This run uses the ASAP7 PDK with modified .lib files. The gates' delay, capacitance and power values were changed, so the results differ from those of the original ASAP7. The other PDK files (.lef, .gds, wire RC) are unchanged.

## src/rtl/branch_pc_unit_pkg.sv

```systemverilog
// Shared constants for the fetch-side PC generator and its pipeline registers.
package branch_pc_unit_pkg;

  localparam int unsigned XLEN_DEF     = 32;
  localparam logic [31:0] RESET_PC_DEF = 32'h0000_0000;
  localparam int unsigned INSN_BYTES   = 4;

  // Next-PC select encodings driven by the predictor
  localparam logic [1:0] PCSRC_SEQ = 2'b00;
  localparam logic [1:0] PCSRC_ID  = 2'b01;
  localparam logic [1:0] PCSRC_EX  = 2'b10;

endpackage

```

## src/rtl/branch_meta_reg.sv

```systemverilog
// Pipeline register with valid bit, hold (stall) and flush (bubble) controls.
module branch_meta_reg #(
  parameter int unsigned   W        = 32,
  parameter logic [W-1:0]  RST_DATA = '0
) (
  input  logic         clk_i,
  input  logic         rst_i,
  input  logic         hold_i,
  input  logic         flush_i,
  input  logic         valid_i,
  input  logic [W-1:0] data_i,
  output logic         valid_o,
  output logic [W-1:0] data_o
);

  // Flush beats hold; a bubble carries zeroed payload so nothing goes unknown
  always_ff @(posedge clk_i or negedge rst_i) begin
    if (!rst_i) begin
      valid_o <= 1'b0;
      data_o  <= RST_DATA;
    end else if (flush_i) begin
      valid_o <= 1'b0;
      data_o  <= '0;
    end else if (!hold_i) begin
      valid_o <= valid_i;
      data_o  <= data_i;
    end
  end

endmodule

```

## src/rtl/branch_pc_unit.sv

```systemverilog
// Fetch PC generator plus IF/ID and ID/EX branch metadata; resolves BEQ in EX.
module branch_pc_unit
  import branch_pc_unit_pkg::*;
#(
  parameter int unsigned      XLEN     = XLEN_DEF,
  parameter logic [XLEN-1:0]  RESET_PC = XLEN'(RESET_PC_DEF)
) (
  input  logic            clk_i,
  input  logic            rst_i,
  input  logic            stall_i,
  input  logic            id_branch_i,
  input  logic [XLEN-1:0] id_imm_i,
  input  logic            predict_i,
  input  logic [1:0]      pcsrc_i,
  input  logic [XLEN-1:0] ex_rs1_i,
  input  logic [XLEN-1:0] ex_rs2_i,
  output logic [XLEN-1:0] pc_o,
  output logic [XLEN-1:0] id_pc_o,
  output logic [XLEN-1:0] id_target_o,
  output logic            ex_branch_o,
  output logic            ex_taken_o,
  output logic [XLEN-1:0] ex_recover_pc_o
);

  localparam int unsigned IFID_W = XLEN;
  localparam int unsigned IDEX_W = 2 * XLEN + 2;
  // Idle ID/EX image looks predicted-taken from PC 0, so the recover PC reads 4
  localparam logic [IDEX_W-1:0] IDEX_RST = {XLEN'(0), XLEN'(0), 1'b1, 1'b0};

  logic              ex_redirect_c;
  logic              id_redirect_c;
  logic [XLEN-1:0]   pc_next_c;
  logic              ifid_valid;
  logic              idex_valid;
  logic [IDEX_W-1:0] idex_d_c;
  logic [IDEX_W-1:0] idex_q;
  logic [XLEN-1:0]   ex_pc;
  logic [XLEN-1:0]   ex_target;
  logic              ex_predict;
  logic              ex_is_branch;

  assign ex_redirect_c = pcsrc_i[1];
  assign id_redirect_c = (pcsrc_i == PCSRC_ID) && !stall_i;

  // Next fetch PC: EX recovery overrides everything, including a stall
  always_comb begin
    pc_next_c = pc_o + XLEN'(INSN_BYTES);
    if (ex_redirect_c) begin
      pc_next_c = ex_recover_pc_o;
    end else if (id_redirect_c) begin
      pc_next_c = id_target_o;
    end else if (stall_i) begin
      pc_next_c = pc_o;
    end
  end

  // Fetch PC register
  always_ff @(posedge clk_i or negedge rst_i) begin
    if (!rst_i) begin
      pc_o <= RESET_PC;
    end else begin
      pc_o <= pc_next_c;
    end
  end

  branch_meta_reg #(
    .W        (IFID_W),
    .RST_DATA ('0)
  ) u_ifid (
    .clk_i   (clk_i),
    .rst_i   (rst_i),
    .hold_i  (stall_i),
    .flush_i (ex_redirect_c || id_redirect_c),
    .valid_i (1'b1),
    .data_i  (pc_o),
    .valid_o (ifid_valid),
    .data_o  (id_pc_o)
  );

  assign id_target_o = id_pc_o + id_imm_i;
  assign idex_d_c    = {id_pc_o, id_target_o, predict_i, id_branch_i & ifid_valid};

  branch_meta_reg #(
    .W        (IDEX_W),
    .RST_DATA (IDEX_RST)
  ) u_idex (
    .clk_i   (clk_i),
    .rst_i   (rst_i),
    .hold_i  (1'b0),
    .flush_i (ex_redirect_c || stall_i),
    .valid_i (ifid_valid),
    .data_i  (idex_d_c),
    .valid_o (idex_valid),
    .data_o  (idex_q)
  );

  assign {ex_pc, ex_target, ex_predict, ex_is_branch} = idex_q;

  assign ex_branch_o     = idex_valid & ex_is_branch;
  assign ex_taken_o      = ex_branch_o & (ex_rs1_i == ex_rs2_i);
  assign ex_recover_pc_o = ex_predict ? (ex_pc + XLEN'(INSN_BYTES)) : ex_target;

endmodule
```

## config.mk

```make
export PLATFORM = asap7
export DESIGN_NAME = branch_pc_unit
export DESIGN_NICKNAME = d
export VERILOG_FILES = /design/src/rtl/branch_pc_unit_pkg.sv /design/src/rtl/branch_meta_reg.sv /design/src/rtl/branch_pc_unit.sv
export SDC_FILE = /design/constraint.sdc
export NUM_CORES = 1
export LEC_CHECK = 0
export BC_NLDM_LIB_FILES = /design/modified/asap7sc7p5t_AO_RVT_FF_nldm_211120.lib /design/modified/asap7sc7p5t_INVBUF_RVT_FF_nldm_220122.lib /design/modified/asap7sc7p5t_OA_RVT_FF_nldm_211120.lib /design/modified/asap7sc7p5t_SIMPLE_RVT_FF_nldm_211120.lib /design/modified/asap7sc7p5t_SEQ_RVT_FF_nldm_220123.lib
export BUFFER_PORTS_ARGS = -buffer_cell BUFx2_ASAP7_75t_R
export CORE_MARGIN = 1.2
export CORE_UTILIZATION = 55
export CORNER = BC
export DETAILED_ROUTE_END_ITERATION = 8
export PLACE_DENSITY = 0.79
export SLEW_MARGIN = 40
export SYNTH_ARGS = -nofsm -noshare
export SYNTH_HDL_FRONTEND = slang
export SYNTH_SLANG_ARGS = --single-unit
```

## constraint.sdc

```tcl
# times in ps, capacitances in fF
create_clock -name clk_i -period 540 [get_ports clk_i]
set_input_delay 81 -clock clk_i [delete_from_list [all_inputs] [get_ports clk_i]]
set_output_delay 81 -clock clk_i [all_outputs]
set_load 2 [all_outputs]
```

## asap7_excerpts/config.mk

```make
# Excerpt of asap7/config.mk
# The design's config.mk overrides what is set with ?=.
export DONT_USE_CELLS          = *x1p*_ASAP7* *xp*_ASAP7*
export DONT_USE_CELLS          += SDF* ICG*
export PLACE_DENSITY ?= 0.60
export MIN_ROUTING_LAYER       ?= M2
export MIN_CLK_ROUTING_LAYER   ?= M4
export MAX_ROUTING_LAYER       ?= M7
```

## asap7_excerpts/tech.lef

```lef
# Excerpt of asap7/lef/asap7_tech_1x_201209.lef
LAYER M2
  TYPE ROUTING ;
  DIRECTION HORIZONTAL ;
  WIDTH 0.018 ;
  PITCH 0.045 0.036 ;
END M2
LAYER M3
  TYPE ROUTING ;
  DIRECTION VERTICAL ;
  PITCH 0.036 ;
  WIDTH 0.018 ;
END M3
LAYER M4
  TYPE ROUTING ;
  DIRECTION HORIZONTAL ;
  PITCH 0.048 ;
  WIDTH 0.024 ;
END M4
LAYER M5
  TYPE ROUTING ;
  DIRECTION VERTICAL ;
  PITCH 0.048 ;
  WIDTH 0.024 ;
END M5
LAYER M6
  TYPE ROUTING ;
  DIRECTION HORIZONTAL ;
  PITCH 0.064 ;
  WIDTH 0.032 ;
END M6
LAYER M7
  TYPE ROUTING ;
  DIRECTION VERTICAL ;
  PITCH 0.064 ;
  WIDTH 0.032 ;
  TYPE ROUTING ;
  DIRECTION VERTICAL ;
END M7
# Excerpt of asap7/lef/asap7sc7p5t_28_R_1x_220121a.lef
SITE asap7sc7p5t
  CLASS CORE ;
  SIZE 0.054 BY 0.270 ;
END asap7sc7p5t
```

## asap7_excerpts/setRC.tcl

```tcl
# Excerpt of asap7/setRC.tcl
# Resistance in kohm and capacitance in fF, per um of wire. Final timing uses extracted values instead.
set_layer_rc -layer M2 -resistance 4.62311E-02 -capacitance 1.84542E-01
set_layer_rc -layer M3 -resistance 3.63251E-02 -capacitance 1.53955E-01
set_layer_rc -layer M4 -resistance 2.03083E-02 -capacitance 1.89434E-01
set_layer_rc -layer M5 -resistance 1.93005E-02 -capacitance 1.71593E-01
set_layer_rc -layer M6 -resistance 1.18619E-02 -capacitance 1.76146E-01
set_layer_rc -layer M7 -resistance 1.25311E-02 -capacitance 1.47030E-01
set_wire_rc -signal -resistance 3.23151E-02 -capacitance 1.73323E-01
set_wire_rc -clock -resistance 5.13971E-02 -capacitance 1.44549E-01
```

## asap7_excerpts/modified/cells.lib

```liberty
/* Modified .lib (not the original ASAP7 values) */
/* Excerpt of the modified library that the flow read. It holds, for a selection of cell families,
   the type with the most total area after synthesis of run 1. It also covers part of the worst
   setup path after layout of run 1. Delay tables are given for some arcs of that path, cut to the
   rows and columns near its slews and loads. Of an arc's conditions, only those that set its delay
   on the path are kept. The other tables are samples, cut to their first index points. All files
   have the units and conditions of the first. Other cells, attributes and tables are omitted. */
/* /design/modified/asap7sc7p5t_AO_RVT_FF_nldm_211120.lib (modified) */
library (asap7sc7p5t_AO_RVT_FF_nldm_211120) {
  delay_model : table_lookup;
  capacitive_load_unit (1,ff);
  leakage_power_unit : "1pW";
  time_unit : "1ps";
  voltage_unit : "1V";
  input_threshold_pct_fall : 50;
  input_threshold_pct_rise : 50;
  nom_voltage : 0.77;
  output_threshold_pct_fall : 50;
  output_threshold_pct_rise : 50;
  slew_lower_threshold_pct_fall : 10;
  slew_lower_threshold_pct_rise : 10;
  slew_upper_threshold_pct_fall : 90;
  slew_upper_threshold_pct_rise : 90;
  lu_table_template (delay_template_7x7_x1) {
    variable_1 : input_net_transition;
    variable_2 : total_output_net_capacitance;
  }
  cell (AO211x2_ASAP7_75t_R) {
    area : 0.23328;
    pin (Y) {
      direction : output;
      function : "(A1 * A2) + (B) + (C)";
      timing () {
        related_pin : "A2";
        timing_sense : positive_unate;
        timing_type : combinational;
        cell_fall (delay_template_7x7_x1) {
          index_1 ("10, 20, 40");
          index_2 ("1.44, 2.88");
          values ( \
            "20.2422, 22.9978", \
            "22.1532, 24.9198", \
            "24.9625, 27.7609" \
          );
        }
      }
    }
    pin (A1) {
      direction : input;
      capacitance : 0.769261;
    }
    pin (A2) {
      direction : input;
      capacitance : 0.728947;
    }
    pin (B) {
      direction : input;
      capacitance : 0.695914;
    }
    pin (C) {
      direction : input;
      capacitance : 0.72693;
    }
  }
  cell (AO21x1_ASAP7_75t_R) {
    area : 0.08748;
    leakage_power () {
      value : 66.4322;
    }
    pin (Y) {
      direction : output;
      function : "(A1 * A2) + (B)";
    }
    pin (A1) {
      direction : input;
      capacitance : 0.477406;
    }
    pin (A2) {
      direction : input;
      capacitance : 0.488313;
    }
    pin (B) {
      direction : input;
      capacitance : 0.488537;
    }
  }
}
/* /design/modified/asap7sc7p5t_INVBUF_RVT_FF_nldm_220122.lib (modified) */
library (asap7sc7p5t_INVBUF_RVT_FF_nldm_211120) {
  lu_table_template (delay_template_7x7_x1) {
    variable_1 : input_net_transition;
    variable_2 : total_output_net_capacitance;
  }
  cell (BUFx2_ASAP7_75t_R) {
    area : 0.0729;
    leakage_power () {
      value : 76.5412;
    }
    pin (Y) {
      direction : output;
      function : "A";
    }
    pin (A) {
      direction : input;
      capacitance : 0.502027;
    }
  }
  cell (BUFx3_ASAP7_75t_R) {
    area : 0.08748;
    pin (Y) {
      direction : output;
      function : "A";
      timing () {
        related_pin : "A";
        timing_sense : positive_unate;
        timing_type : combinational;
        cell_fall (delay_template_7x7_x1) {
          index_1 ("10, 20, 40");
          index_2 ("1.44, 2.88, 5.76");
          values ( \
            "15.0302, 16.7869, 19.7403", \
            "18.3921, 20.1446, 23.1036", \
            "23.388, 25.2809, 28.3712" \
          );
        }
      }
    }
    pin (A) {
      direction : input;
      capacitance : 0.603356;
    }
  }
  cell (INVx1_ASAP7_75t_R) {
    area : 0.04374;
    leakage_power () {
      value : 29.0284;
    }
    pin (Y) {
      direction : output;
      function : "!A";
      timing () {
        related_pin : "A";
        timing_sense : negative_unate;
        timing_type : combinational;
        cell_fall (delay_template_7x7_x1) {
          index_1 ("20, 40, 80");
          index_2 ("0.72, 1.44, 2.88, 5.76");
          values ( \
            "11.9807, 16.3579, 23.1178, 34.2112", \
            "15.0551, 20.9569, 30.0978, 43.8723", \
            "18.6858, 26.6052, 38.6738, 57.3593" \
          );
        }
      }
    }
    pin (A) {
      direction : input;
      capacitance : 0.615344;
    }
  }
}
/* /design/modified/asap7sc7p5t_OA_RVT_FF_nldm_211120.lib (modified) */
library (asap7sc7p5t_OA_RVT_FF_nldm_211120) {
  lu_table_template (delay_template_7x7_x1) {
    variable_1 : input_net_transition;
    variable_2 : total_output_net_capacitance;
  }
  cell (OA211x2_ASAP7_75t_R) {
    area : 0.11664;
    pin (Y) {
      direction : output;
      function : "(A1 * B * C) + (A2 * B * C)";
      timing () {
        related_pin : "C";
        timing_sense : positive_unate;
        timing_type : combinational;
        when : "(A1 * A2 * B)";
        cell_fall (delay_template_7x7_x1) {
          index_1 ("5, 10");
          index_2 ("1.44, 2.88");
          values ( \
            "54.2874, 60.0962", \
            "57.3412, 63.1766" \
          );
        }
      }
    }
    pin (A1) {
      direction : input;
      capacitance : 0.427521;
    }
    pin (A2) {
      direction : input;
      capacitance : 0.450631;
    }
    pin (B) {
      direction : input;
      capacitance : 0.345243;
    }
    pin (C) {
      direction : input;
      capacitance : 0.353336;
    }
  }
  cell (OA21x2_ASAP7_75t_R) {
    area : 0.10206;
    leakage_power () {
      value : 91.1626;
    }
    pin (Y) {
      direction : output;
      function : "(A1 * B) + (A2 * B)";
    }
    pin (A1) {
      direction : input;
      capacitance : 0.488502;
    }
    pin (A2) {
      direction : input;
      capacitance : 0.512307;
    }
    pin (B) {
      direction : input;
      capacitance : 0.502694;
    }
  }
}
/* /design/modified/asap7sc7p5t_SIMPLE_RVT_FF_nldm_211120.lib (modified) */
library (asap7sc7p5t_SIMPLE_RVT_FF_nldm_250407) {
  lu_table_template (delay_template_7x7) {
    variable_1 : input_net_transition;
    variable_2 : total_output_net_capacitance;
  }
  power_lut_template (power_template_7x7) {
    variable_1 : input_transition_time;
    variable_2 : total_output_net_capacitance;
  }
  cell (AND2x2_ASAP7_75t_R) {
    area : 0.08748;
    cell_leakage_power : 84.0783;
    leakage_power () {
      value : 84.0783;
    }
    pin (Y) {
      direction : output;
      function : "(A * B)";
      timing () {
        related_pin : "A";
        timing_sense : positive_unate;
        timing_type : combinational;
        cell_fall (delay_template_7x7) {
          index_1 ("20, 40");
          index_2 ("1.44, 2.88");
          values ( \
            "37.4517, 41.7182", \
            "47.4042, 51.859" \
          );
        }
      }
      internal_power () {
        related_pin : "B";
        rise_power (power_template_7x7) {
          index_1 ("5, 10");
          index_2 ("1.44, 2.88, 5.76");
          values ( \
            "0.56015, 0.578855, 0.596859", \
            "0.55168, 0.56803, 0.587856" \
          );
        }
      }
    }
    pin (A) {
      direction : input;
      capacitance : 0.475043;
    }
    pin (B) {
      direction : input;
      capacitance : 0.484689;
    }
  }
  cell (MAJx2_ASAP7_75t_R) {
    area : 0.13122;
    cell_leakage_power : 79.4298;
    leakage_power () {
      value : 79.4298;
    }
    pin (Y) {
      direction : output;
      function : "(A * B) + (A * C) + (B * C)";
      timing () {
        related_pin : "C";
        timing_sense : positive_unate;
        timing_type : combinational;
        when : "(!A * B)";
        cell_fall (delay_template_7x7) {
          index_1 ("10, 20, 40");
          index_2 ("1.44, 2.88");
          values ( \
            "29.1658, 32.7257", \
            "32.5851, 36.1375", \
            "38.1011, 41.7481" \
          );
        }
      }
    }
    pin (A) {
      direction : input;
      capacitance : 0.541273;
    }
    pin (B) {
      direction : input;
      capacitance : 1.02557;
    }
    pin (C) {
      direction : input;
      capacitance : 0.883189;
    }
  }
  cell (NAND2x1_ASAP7_75t_R) {
    area : 0.08748;
    cell_leakage_power : 54.0369;
    leakage_power () {
      value : 54.0369;
    }
    pin (Y) {
      direction : output;
      function : "(!A) + (!B)";
      timing () {
        related_pin : "A";
        timing_sense : negative_unate;
        timing_type : combinational;
        cell_rise (delay_template_7x7) {
          index_1 ("5, 10, 20");
          index_2 ("0.72, 1.44");
          values ( \
            "10.0039, 12.5868", \
            "12.1182, 14.7166", \
            "15.8596, 18.9513" \
          );
        }
      }
    }
    pin (A) {
      direction : input;
      capacitance : 1.06819;
    }
    pin (B) {
      direction : input;
      capacitance : 1.06974;
    }
  }
  cell (NOR2x1_ASAP7_75t_R) {
    area : 0.08748;
    cell_leakage_power : 25.6888;
    leakage_power () {
      value : 25.6888;
    }
    pin (Y) {
      direction : output;
      function : "(!A * !B)";
      timing () {
        related_pin : "A";
        timing_sense : negative_unate;
        timing_type : combinational;
        cell_rise (delay_template_7x7) {
          index_1 ("5, 10");
          index_2 ("0.72, 1.44, 2.88");
          values ( \
            "11.8755, 15.1818, 21.6485", \
            "14.0086, 17.4204, 23.9195" \
          );
        }
      }
    }
    pin (A) {
      direction : input;
      capacitance : 0.740819;
    }
    pin (B) {
      direction : input;
      capacitance : 0.750849;
    }
  }
  cell (OR3x1_ASAP7_75t_R) {
    area : 0.08748;
    cell_leakage_power : 35.6753;
    leakage_power () {
      value : 35.6753;
    }
    pin (Y) {
      direction : output;
      function : "(A) + (B) + (C)";
      timing () {
        related_pin : "A";
        timing_sense : positive_unate;
        timing_type : combinational;
        cell_rise (delay_template_7x7) {
          index_1 ("5, 10");
          index_2 ("0.72, 1.44, 2.88");
          values ( \
            "13.8799, 16.7719, 22.1925", \
            "15.8352, 18.7308, 24.1618" \
          );
        }
      }
    }
    pin (A) {
      direction : input;
      capacitance : 0.568715;
    }
    pin (B) {
      direction : input;
      capacitance : 0.533473;
    }
    pin (C) {
      direction : input;
      capacitance : 0.562253;
    }
  }
  cell (TIEHIx1_ASAP7_75t_R) {
    area : 0.04374;
    cell_leakage_power : 0.423775;
    leakage_power () {
      value : 0.423775;
    }
    pin (H) {
      direction : output;
      function : "1";
    }
  }
  cell (XNOR2x2_ASAP7_75t_R) {
    area : 0.16038;
    cell_leakage_power : 95.7063;
    leakage_power () {
      value : 95.7063;
    }
    pin (Y) {
      direction : output;
      function : "(A * B) + (!A * !B)";
      timing () {
        related_pin : "A";
        timing_sense : non_unate;
        timing_type : combinational;
        cell_rise (delay_template_7x7) {
          index_1 ("5, 10");
          index_2 ("1.44, 2.88");
          values ( \
            "40.6412, 45.0853", \
            "42.9058, 47.3605" \
          );
        }
      }
      internal_power () {
        related_pin : "B";
        rise_power (power_template_7x7) {
          index_1 ("5, 10");
          index_2 ("1.44, 2.88, 5.76");
          values ( \
            "1.98595, 2.01729, 2.04389", \
            "1.96698, 1.99645, 2.02467" \
          );
        }
      }
    }
    pin (A) {
      direction : input;
      capacitance : 0.887437;
    }
    pin (B) {
      direction : input;
      capacitance : 0.831759;
    }
  }
}
/* /design/modified/asap7sc7p5t_SEQ_RVT_FF_nldm_220123.lib (modified) */
library (asap7sc7p5t_SEQ_RVT_FF_nldm_220123) {
  lu_table_template (delay_template_7x7) {
    variable_1 : input_net_transition;
    variable_2 : total_output_net_capacitance;
  }
  power_lut_template (passive_power_template_7x1) {
    variable_1 : input_transition_time;
  }
  cell (DFFASRHQNx1_ASAP7_75t_R) {
    area : 0.37908;
    leakage_power () {
      value : 85.802;
    }
    pin (QN) {
      direction : output;
      function : "IQN";
      timing () {
        related_pin : "CLK";
        timing_sense : non_unate;
        timing_type : rising_edge;
        cell_rise (delay_template_7x7) {
          index_1 ("10, 20");
          index_2 ("0.72, 1.44");
          values ( \
            "63.8419, 69.7217", \
            "68.3369, 74.2173" \
          );
        }
      }
    }
    pin (CLK) {
      direction : input;
      capacitance : 0.382396;
      internal_power () {
        when : "(!D * !RESETN * !SETN * !QN)";
        rise_power (passive_power_template_7x1) {
          index_1 ("5, 10, 20");
          values ( \
            "0.578685, 0.570312, 0.562202" \
          );
        }
      }
    }
    pin (D) {
      direction : input;
      capacitance : 0.473806;
    }
    pin (RESETN) {
      direction : input;
      capacitance : 0.610211;
    }
    pin (SETN) {
      direction : input;
      capacitance : 0.88499;
    }
    ff (IQN,IQNN) {
      clear : "!SETN";
      clocked_on : "CLK";
      next_state : "!D";
      preset : "!RESETN";
    }
  }
}
```

The following results are with the modified .lib, not the original.
Cells and area after synthesis of run 1, for the excerpt's cell types --
Cells by type:
- DFFASRHQNx1 | number 132, area of all instances 50.039 sq um
- AND2x2 | number 122, area of all instances 10.673 sq um
- XNOR2x2 | number 52, area of all instances 8.340 sq um
- BUFx2 | number 90, area of all instances 6.561 sq um
- AO21x1 | number 66, area of all instances 5.774 sq um
- INVx1 | number 106, area of all instances 4.636 sq um
- OA21x2 | number 42, area of all instances 4.287 sq um
- OR3x1 | number 42, area of all instances 3.674 sq um
- NAND2x1 | number 36, area of all instances 3.149 sq um
- MAJx2 | number 19, area of all instances 2.493 sq um
- OA211x2 | number 18, area of all instances 2.100 sq um
- NOR2x1 | number 13, area of all instances 1.137 sq um
- AO211x2 | number 2, area of all instances 0.467 sq um
- TIEHIx1 | number 1, area of all instances 0.044 sq um
- other types (28) | number 285, area of all instances 36.275 sq um
- all cells | number 1026, area of all instances 139.647 sq um

Worst setup path after layout of run 1, arc by arc --
Loads are pin plus wire capacitance. Wire resistance can move a delay away from a plain table lookup.
Start of the path: path type register to output, clock arrival at the launching flip-flop 64.1 ps
Arcs:
- DFFASRHQNx1 | pins CLK->QN, transitions rise->rise, wire delay to the input 0.0 ps, input slew 11.3 ps, load capacitance 1.40 fF, cell delay 70.0 ps
- INVx1 | pins A->Y, transitions rise->fall, wire delay to the input 0.1 ps, input slew 29.9 ps, load capacitance 1.50 fF, cell delay 18.9 ps
- AND2x2 | pins A->Y, transitions fall->fall, wire delay to the input 0.1 ps, input slew 23.3 ps, load capacitance 1.77 fF, cell delay 40.0 ps
- FAx1 | pins CI->CON, transitions fall->rise, wire delay to the input 0.2 ps, input slew 15.9 ps, load capacitance 1.49 fF, cell delay 29.2 ps
- INVx1 | pins A->Y, transitions rise->fall, wire delay to the input 0.1 ps, input slew 49.1 ps, load capacitance 1.00 fF, cell delay 18.3 ps
- MAJx2 | pins C->Y, transitions fall->fall, wire delay to the input 0.1 ps, input slew 23.6 ps, load capacitance 2.55 fF, cell delay 36.1 ps
- AO211x2 | pins A2->Y, transitions fall->fall, wire delay to the input 0.5 ps, input slew 17.9 ps, load capacitance 2.57 fF, cell delay 23.7 ps
- AO21x1 | pins A2->Y, transitions fall->fall, wire delay to the input 0.6 ps, input slew 12.5 ps, load capacitance 0.50 fF, cell delay 16.5 ps
- OA211x2 | pins B->Y, transitions fall->fall, wire delay to the input 0.0 ps, input slew 7.3 ps, load capacitance 1.60 fF, cell delay 53.2 ps
- AO21x2 | pins A2->Y, transitions fall->fall, wire delay to the input 0.2 ps, input slew 23.0 ps, load capacitance 5.83 fF, cell delay 30.4 ps
- AO211x2 | pins A1->Y, transitions fall->fall, wire delay to the input 2.7 ps, input slew 23.9 ps, load capacitance 0.41 fF, cell delay 20.1 ps
- OA211x2 | pins C->Y, transitions fall->fall, wire delay to the input 0.0 ps, input slew 6.2 ps, load capacitance 1.84 fF, cell delay 56.6 ps
- BUFx3 | pins A->Y, transitions fall->fall, wire delay to the input 0.2 ps, input slew 24.3 ps, load capacitance 2.70 fF, cell delay 20.8 ps
At the end point: data arrival time 503.3 ps, data required time 459.0 ps, setup slack -44.3 ps

The following results are with the modified .lib, not the original.
==> results of run 1 <==
-- area by class of cell --
class | count | area, sq um | area share
multi-input combinational | 690 | 78.4 | 0.451
clock inverter | 7 | 0.539 | 0.00311
inverter | 113 | 5.16 | 0.0297
tie | 132 | 5.77 | 0.0332
tap | 116 | 3.38 | 0.0195
timing repair buffer | 317 | 25.2 | 0.145
clock buffer | 25 | 5.21 | 0.0300
sequential | 132 | 50.0 | 0.288
-- flip-flops by register name, indices dropped and copies added, names as in the netlist --
register / count
u_idex.data_o: 66
u_idex.valid_o: 1
u_ifid.valid_o: 1
pc_o: 32
u_ifid.data_o: 32
-- stage by stage --
| step | total power (W) | instances | util | instance area (sq um) |
|---|---|---|---|---|
| 2_1_floorplan | 0.000803 | 1157 | - | 145 |
| 3_3_place_gp | 0.000898 | 1438 | 0.649 | 161 |
| 3_5_place_dp | 0.000901 | 1438 | 0.649 | 161 |
| 4_1_cts | 0.00133 | 1504 | 0.686 | 170 |
| 5_1_grt | 0.00137 | 1532 | 0.699 | 174 |
| 6_report | 0.00134 | 1532 | 0.699 | 174 |
-- critical path, delay by kind of cell (launching register included) --
| kind | cells | cell delay, ps |
|---|---|---|
| AOI/OAI and AO/OA | 6 | 200 |
| buffers and inverters | 3 | 58 |
| and+or+nand+nor | 1 | 40 |
| adders and majority gates | 2 | 65 |
| DFF | 1 | 70 |
-- cells in the final DEF (no fill, tap or decap), types with 19 or more instances in the layout --
| master | count |
|---|---|
| AND2x2 | 116 |
| AND3x1 | 32 |
| AO21x1 | 64 |
| AO221x1 | 36 |
| AO32x1 | 40 |
| BUFx2 | 212 |
| BUFx3 | 101 |
| DFFASRHQNx1 | 132 |
| INVx1 | 106 |
| MAJx2 | 19 |
| NAND2x1 | 36 |
| OA21x2 | 42 |
| OAI21x1 | 20 |
| OR2x2 | 24 |
| OR3x1 | 42 |
| TIEHIx1 | 132 |
| XNOR2x2 | 52 |
| XOR2x2 | 40 |
-- repair_timing --
item                       in CTS  in global routing
pin swaps                      44                 39
setup buffers                  34                 26
resized for setup              23                 10
setup endpoints to repair      22                 23
-- routing by layer --
layer | part of all wire | wire, um | up-vias | GRT usage
M7 | 0 | 0 | - | 0
M6 | 0 | 0 | 0 | 0
M5 | 0.032 | 121 | 0 | 0.0315
M4 | 0.15 | 564 | 135 | 0.0400
M3 | 0.49 | 1860 | 979 | 0.268
M2 | 0.33 | 1250 | 6352 | 0.308
M1 | - | - | 4176 | -
-- logic make-up after synthesis --
| family | count (synthesis) | share of synthesized area |
|---|---|---|
| other cells | 1 | 0.000313 |
| xor+xnor | 93 | 0.107 |
| compound gates | 271 | 0.234 |
| flops | 132 | 0.358 |
| fa+ha+maj | 20 | 0.0193 |
| buf+inv | 203 | 0.0839 |
| simple gates | 306 | 0.198 |
-- final timing paths --
kind	startpoint	end	slack, ps	cells after the start
max	u_ifid.data_o[0]$_DFFE_PN0P_	id_target_o[26]	-44	12
min	rst_i	u_ifid.data_o[16]$_DFFE_PN0P_	3	1
max reg2reg	pc_o[2]$_DFFE_PN0P_	pc_o[31]$_DFFE_PN0P_	55	9
min reg2reg	u_idex.data_o[35]$_DFF_PN0_	pc_o[1]$_DFFE_PN0P_	74	2
max in group asynchronous	rst_i	u_idex.data_o[1]$_DFF_PN1_	420	3
min in group clk_i	id_branch_i	u_idex.data_o[0]$_DFF_PN0_	29	2
-- power breakdown --
part / leakage, nW / internal, W / switching (W)
combinational: 65.1 / 0.000240 / 0.000165
sequential: 6.18 / 0.000481 / 0.0000344
clock: 4.71 / 0.000284 / 0.000138
total: 76.0 / 0.00100 / 0.000338
==> impl_metrics.tcl, run 1 <==
set metrics [dict create \
    status "finished, violations left" \
    violations "negative setup slack" \
    clock_latency_ps 65 \
    dr.first_iter.drc_count 360 \
    core_sq_um 249 \
    cts_tree "done" \
    fmax_ghz 1.71 \
    yosysMostFrequentCell "DFFASRHQNx1" \
    die_height_um 18.3 \
    grt_start_max_net_pins 69 \
    start_util 0.562 \
    cpMaxStageDelayCell "DFFASRHQNx1" \
    p_leak_nw 76.0 \
    cp_cell_sequence "INVx1 > AND2x2 > FAx1 > INVx1 > MAJx2 > AO211x2 > AO21x1 > OA211x2 > AO21x2 > AO211x2 > OA211x2 > BUFx3" \
    hpwl_um 2840 \
    die_w_um 18.3 \
    cap_viol_max_count 0 \
    drive_above_1_share 0.500 \
    dieArea_sq_um 336 \
    post-route-period-util 1.08 \
    yosysWarnings 1 \
    netlist_area_sq_um 140 \
    synth_top_area_cell "DFFASRHQNx1" \
    vias 11600 \
    slew-limit-headroom 0.508 \
    rsz0062_at_grt "yes" \
    finalHoldViolCount 0 \
    fin_crit_ps 584 \
    grt.total_usage 0.132 \
    area_delta_synth_final_pct 24.4 \
    finalSetupViolations 16 \
    synth_top_area_frac 0.358 \
    synthTopCellsByArea "DFFASRHQNx1 (36%), AND2x2 (7.6%), XNOR2x2 (6.0%), BUFx2 (4.7%), XOR2x2 (4.6%)" \
    syn_inst 1026 \
    fillers 1345 \
    end_kind "output pin" \
    drt_wl_total_um 3790 \
    num_rows 58 \
    port_buffers 232 \
    seq_area_frac_synth 0.358 \
    final_max_slew_viol_count 0 \
    async_flop_share 1.00 \
    drt-pass1-iter-count 4 \
    start_kind "register" \
    hold_class "in -> async" \
    first_global_vias 10600 \
    ant_nets 0 \
    clock_sinks 132 \
    syn_area_per_cell_sq_um 0.136 \
    worst_hold_slack_ps 3.39 \
    grt_pass1_wl_um 5730 \
    synthTopCellsByCount "DFFASRHQNx1 (132), AND2x2 (122), INVx1 (106), BUFx2 (90), AO21x1 (66)" \
    fin_skew_ps 4.31 \
    io_pins 233 \
    drc 0 \
    power_density_nw_per_um2 7730 \
    arrival_ps 503 \
    irDropWorstVdd_uv 3400 \
    place_ws_ps 3.79 \
    antenna_cells 0 \
    gr-total-overflow 0 \
    required_ps 459 \
    cts_max_level 4 \
    path_max_fanout 5 \
    cts_hold_buf 0 \
    wire_per_inst_um 2.48 \
    clockBufferDepth 2 \
    synth_cell_types 42 \
    layout.nets 1507 \
    synth-seq-cells 132 \
    place_congestion 0.600 \
    setup_tns_ps -464 \
    tightest_slew_ps 158 \
    synth_ff_type "DFFASRHQNx1" \
    numCtsBuffers 17 \
    via_per_inst 7.60 \
    path_class "reg -> out" \
    clk_pin_slew_worst_paths_ps 13 \
    fin_ws_ps -44.3 \
    cpPeakStageDelay_ps 70 \
    ctsRootBufferMaster "BUFx4" \
]
Power figures use the tool's default switching activity.
==> inputs of run 2 (changes only) <==
--- a/config.mk
+++ b/config.mk
@@ -12,6 +12,7 @@
 export CORNER = BC
 export DETAILED_ROUTE_END_ITERATION = 8
 export PLACE_DENSITY = 0.79
+export SKIP_CTS_REPAIR_TIMING = 1
 export SLEW_MARGIN = 40
 export SYNTH_ARGS = -nofsm -noshare
 export SYNTH_HDL_FRONTEND = slang
The following results are with the modified .lib, not the original.
==> impl_metrics.tcl, run 2 (synthesis gave the netlist of run 1 again) <==
set metrics [dict create \
    cts_max_level 4 \
    ctsRootBufferMaster "BUFx4" \
    clockBufferDepth 2 \
    place_area_sq_um 161 \
    dr.first_iter.drc_count 347 \
    first_global_vias 10400 \
    start_util 0.562 \
    hold_class "in -> async" \
    clock_latency_ps 65 \
    fmax_ghz 1.72 \
    core_sq_um 249 \
    hpwl_um 2840 \
    drt-pass1-iter-count 4 \
    clock_sinks 132 \
    layout.nets 1500 \
    comb_power_share 0.298 \
    p_sw_w 0.000336 \
    power.internal_w 0.000998 \
    drt-m2-wl_um 1250 \
    power_density_nw_per_um2 7720 \
    fin_crit_ps 583 \
    cap_viol_max_count 0 \
    via_per_inst 7.63 \
    post-route-period-util 1.08 \
    end_kind "output pin" \
    finalHoldViolCount 0 \
    path_max_fanout 4 \
    required_ps 459 \
    drt_wl_total_um 3760 \
    r2r_end "pc_o[31]$_DFFE_PN0P_" \
    grt_pass1_wl_um 5650 \
    slew-limit-headroom 0.480 \
    regMostFlops "u_idex.data_o" \
    port_buffers 232 \
    vias 11600 \
    io_pins 233 \
    power_frac_seq 0.386 \
    path_class "reg -> out" \
    fin_skew_ps 4.60 \
    wire_per_inst_um 2.47 \
    largest_reg_flops 66 \
    gr-total-overflow 0 \
    p_clk_frac 0.316 \
    place_ws_ps 3.79 \
    routed-wl-m3_um 1840 \
    p_leak_nw 76.0 \
    area_delta_synth_final_pct 23.8 \
    start_kind "register" \
    switching_share 0.252 \
    dieArea_sq_um 336 \
    cts_tree "done" \
    fin_ws_ps -43.0 \
    rsz0062_at_grt "yes" \
    antenna_cells 0 \
    clk_pin_slew_worst_paths_ps 13 \
    worst_hold_slack_ps 3.04 \
    utilization 0.696 \
    num_rows 58 \
    rr_worst_depth 9 \
    tightest_slew_ps 167 \
    final_max_slew_viol_count 0 \
    place_congestion 0.600 \
    grt.total_usage 0.131 \
    finalSetupViolations 18 \
    ff2ff_setup_slack_ps 59 \
    drc 0 \
    ant_nets 0 \
    fillers 1367 \
    irDropWorstVdd_uv 3470 \
    reg2reg_from "pc_o[2]$_DFFE_PN0P_" \
    layout_common_cells "BUFx2 (209), DFFASRHQNx1 (132), TIEHIx1 (132), AND2x2 (118), INVx1 (106)" \
    arrival_ps 502 \
    numCtsBuffers 17 \
    die_w_um 18.3 \
    drive_above_1_share 0.498 \
    reg.largest.list "u_idex.data_o: 66 flops, pc_o: 32 flops, u_ifid.data_o: 32 flops" \
    fin_area_sq_um 173 \
    grt_start_max_net_pins 69 \
    die_height_um 18.3 \
    wl_m4_um 549 \
    status "finished, violations left" \
    violations "negative setup slack" \
    final_common_cell "BUFx2" \
]
==> run 2: cell count changes in the layout (fill, tap and decap cells not counted) <==
| cell | change |
|---|---|
| NOR2x2 | -1 |
| AND2x2 | +2 |
| OR3x2 | +2 |
| BUFx6f | -1 |
| AND2x4 | -2 |
| BUFx3 | -3 |
| NOR2x1 | +1 |
| BUFx2 | -3 |
| OR3x1 | -2 |
==> run 2: how the worst max path moves through the flow <==
stage	startpoint	to	slack, ps
2_1_floorplan	u_ifid.data_o[0]$_DFFE_PN0P_	id_target_o[26]	13
3_3_place_gp	id_imm_i[5]	id_target_o[31]	7
3_5_place_dp	id_imm_i[9]	id_target_o[31]	4
4_1_cts	u_ifid.data_o[0]$_DFFE_PN0P_	id_target_o[22]	-56
5_1_grt	u_ifid.data_o[6]$_DFFE_PN0P_	id_target_o[31]	-55
6_report	u_ifid.data_o[6]$_DFFE_PN0P_	id_target_o[31]	-43
==> run 2: area by class of cell <==
class,instances,area (sq um),area share
timing repair buffer,310,24.6,0.142
clock buffer,25,5.21,0.0301
clock inverter,7,0.539,0.00312
tap,116,3.38,0.0196
inverter,113,5.16,0.0298
tie,132,5.77,0.0334
sequential,132,50.0,0.289
multi-input combinational,690,78.2,0.452
==> run 2: worst max-delay path: stages (launching register included) <==
cell         delay (ps)
DFFASRHQNx1          75
XNOR2x2              58
AND2x4               35
AND4x1               43
AND3x1               43
OA31x2               52
OA21x2               44
OR3x1                24
XNOR2x1              38
BUFx3                22
==> run 2: power by group through the flow <==
stage	registers [W]	logic, W	clock network [W]
5_1_grt	0.000517	0.000413	0.000435
3_5_place_dp	0.000524	0.000376	0
4_1_cts	0.000515	0.000378	0.000422
3_3_place_gp	0.000523	0.000375	0
6_report	0.000516	0.000397	0.000422
2_1_floorplan	0.000519	0.000284	0
==> run 2: per-layer routing <==
layer | GRT usage | share of wire | up-vias
M4 | 0.0407 | 0.15 | 144
M2 | 0.304 | 0.33 | 6333
M3 | 0.263 | 0.49 | 995
M1 | - | - | 4162
M5 | 0.0322 | 0.032 | 0
M7 | 0 | 0 | -
M6 | 0 | 0 | 0
==> run 2: metrics by stage <==
stage                     total power (W)  cells  setup TNS [ps]
after floorplan                  0.000803   1157               0
after global placement           0.000898   1438               0
after detailed placement         0.000901   1438               0
after CTS                         0.00131   1470            -736
after global routing              0.00137   1525            -723
final                             0.00133   1525            -452
==> inputs of run 3 (changes only) <==
--- a/config.mk
+++ b/config.mk
@@ -6,7 +6,7 @@
 export NUM_CORES = 1
 export LEC_CHECK = 0
 export BC_NLDM_LIB_FILES = /design/modified/asap7sc7p5t_AO_RVT_FF_nldm_211120.lib /design/modified/asap7sc7p5t_INVBUF_RVT_FF_nldm_220122.lib /design/modified/asap7sc7p5t_OA_RVT_FF_nldm_211120.lib /design/modified/asap7sc7p5t_SIMPLE_RVT_FF_nldm_211120.lib /design/modified/asap7sc7p5t_SEQ_RVT_FF_nldm_220123.lib
-export BUFFER_PORTS_ARGS = -buffer_cell BUFx2_ASAP7_75t_R
+export BUFFER_PORTS_ARGS = -buffer_cell BUFx3_ASAP7_75t_R
 export CORE_MARGIN = 1.2
 export CORE_UTILIZATION = 55
 export CORNER = BC
The following results are with the modified .lib, not the original.
==> impl_metrics.tcl, run 3 (synthesis gave the netlist of run 1 again) <==
set metrics [dict create \
    wl_m4_um 522 \
    hpwl_um 2810 \
    io_pins 233 \
    tightest_slew_ps 169 \
    required_ps 459 \
    power.internal_w 0.000978 \
    clock_sinks 132 \
    slew-limit-headroom 0.472 \
    final_common_cell "BUFx3" \
    layout_common_cells "BUFx3 (308), DFFASRHQNx1 (132), TIEHIx1 (132), AND2x2 (117), INVx1 (106)" \
    die_w_um 18.3 \
    antenna_cells 0 \
    fin_ws_ps -40.4 \
    clockBufferDepth 2 \
    via_per_inst 7.60 \
    drc 0 \
    fmax_ghz 1.72 \
    fin_crit_ps 580 \
    finalHoldViolCount 0 \
    multi_input_area_sq_um 78.4 \
    area_delta_synth_final_pct 25.2 \
    fin_area_sq_um 175 \
    num_rows 58 \
    grt.total_usage 0.129 \
    path_max_fanout 5 \
    status "finished, violations left" \
    vias 11600 \
    arrival_ps 499 \
    cts_max_level 4 \
    numCtsBuffers 17 \
    ant_nets 0 \
    reg2reg_from "pc_o[2]$_DFFE_PN0P_" \
    dieArea_sq_um 336 \
    end_kind "output pin" \
    final_max_slew_viol_count 0 \
    reg.largest.list "u_idex.data_o: 66 flops, pc_o: 32 flops, u_ifid.data_o: 32 flops" \
    dr.first_iter.drc_count 359 \
    wire_per_inst_um 2.47 \
    layout.nets 1498 \
    grt_pass1_wl_um 5570 \
    place_congestion 0.589 \
    p_sw_w 0.000336 \
    clk_pin_slew_worst_paths_ps 13 \
    die_height_um 18.3 \
    power_frac_seq 0.393 \
    hold_class "in -> async" \
    r2r_end "pc_o[31]$_DFFE_PN0P_" \
    routed-wl-m3_um 1820 \
    rr_worst_depth 9 \
    first_global_vias 10200 \
    irDropWorstVdd_uv 2690 \
    port_buffers 232 \
    path_class "reg -> out" \
    largest_reg_flops 66 \
    core_sq_um 249 \
    comb_power_share 0.316 \
    drt-pass1-iter-count 4 \
    cts_tree "done" \
    gr-total-overflow 0 \
    cap_viol_max_count 0 \
    fillers 1318 \
    p_leak_nw 79.2 \
    crit_end "id_target_o[26]" \
    ctsRootBufferMaster "BUFx4" \
    drive_above_1_share 0.498 \
    place_area_sq_um 164 \
    start_util 0.562 \
    finalSetupViolations 18 \
    violations "negative setup slack" \
    post-route-period-util 1.07 \
    regMostFlops "u_idex.data_o" \
    clock_latency_ps 66 \
    drt_wl_total_um 3760 \
    power_density_nw_per_um2 7520 \
    switching_share 0.256 \
    start_kind "register" \
    crit_start "u_ifid.data_o[0]$_DFFE_PN0P_" \
    worst_hold_slack_ps 7.81 \
    ff2ff_setup_slack_ps 55 \
    drt-m2-wl_um 1280 \
    fin_skew_ps 4.83 \
    rsz0062_at_grt "yes" \
    seq_area_sq_um 50.0 \
    grt_start_max_net_pins 76 \
    p_clk_frac 0.291 \
]
[run 3: cell count changes in the layout (fill, tap and decap cells not counted), moves of 2 or more]
cell	delta
BUFx8	-2
BUFx3	+210
NOR2x1	-2
BUFx16f	-2
INVx3	+4
NOR2x2	+2
BUFx2	-209
[run 3: cell type report]
type,instances,share of cell area
clock inverter,10,0.00417
inverter,113,0.0295
tap,116,0.0193
multi-input combinational,690,0.448
sequential,132,0.286
timing repair buffer,308,0.154
tie,132,0.0330
clock buffer,22,0.0253
[run 3: power groups by stage]
stage / sequential [W] / clock, W / combinational, W
floorplan: 0.000519 / 0 / 0.000284
global placement: 0.000524 / 0 / 0.000398
detailed placement: 0.000524 / 0 / 0.000399
CTS: 0.000515 / 0.000384 / 0.000400
global route: 0.000518 / 0.000397 / 0.000432
finish: 0.000516 / 0.000382 / 0.000416
[run 3: critical path, stage by stage (launching register included)]
cell and delay [ps]:
DFFASRHQNx1 69, INVx1 20, AND2x4 36, FAx1 29, INVx1 18, MAJx2 36, AO211x2 23, AO21x1 16
OA211x2 53, AO21x2 32, AO211x2 20, OA211x2 58, BUFx3 21
[run 3: worst min-delay path by stage]
stage,from,cells past startpoint,to,slack [ps]
final,rst_i,1,u_idex.data_o[53]$_DFF_PN0_,8
after global routing,rst_i,1,u_idex.data_o[53]$_DFF_PN0_,8
after CTS,rst_i,1,u_idex.data_o[53]$_DFF_PN0_,11
after detailed placement,u_idex.data_o[35]$_DFF_PN0_,2,pc_o[1]$_DFFE_PN0P_,76
after global placement,u_idex.data_o[35]$_DFF_PN0_,2,pc_o[1]$_DFFE_PN0P_,75
after floorplan,rst_i,0,u_idex.data_o[1]$_DFF_PN1_,38
[run 3: layer usage]
| metal | track usage | part of all wire |
|---|---|---|
| M6 | 0 | 0 |
| M2 | 0.306 | 0.34 |
| M3 | 0.259 | 0.49 |
| M5 | 0.0338 | 0.034 |
| M4 | 0.0355 | 0.14 |
| M7 | 0 | 0 |
[run 3: through the flow]
stage	std cells	total power, W	TNS (ps)	worst slack (ps)	utilization
3_3_place_gp	1436	0.000921	0	10.9	0.661
5_1_grt	1523	0.00135	-730	-54.4	0.703
6_report	1523	0.00131	-422	-40.4	0.703
2_1_floorplan	1157	0.000803	0	12.7	-
3_5_place_dp	1436	0.000924	0	6.28	0.661
4_1_cts	1468	0.00130	-712	-60.4	0.682
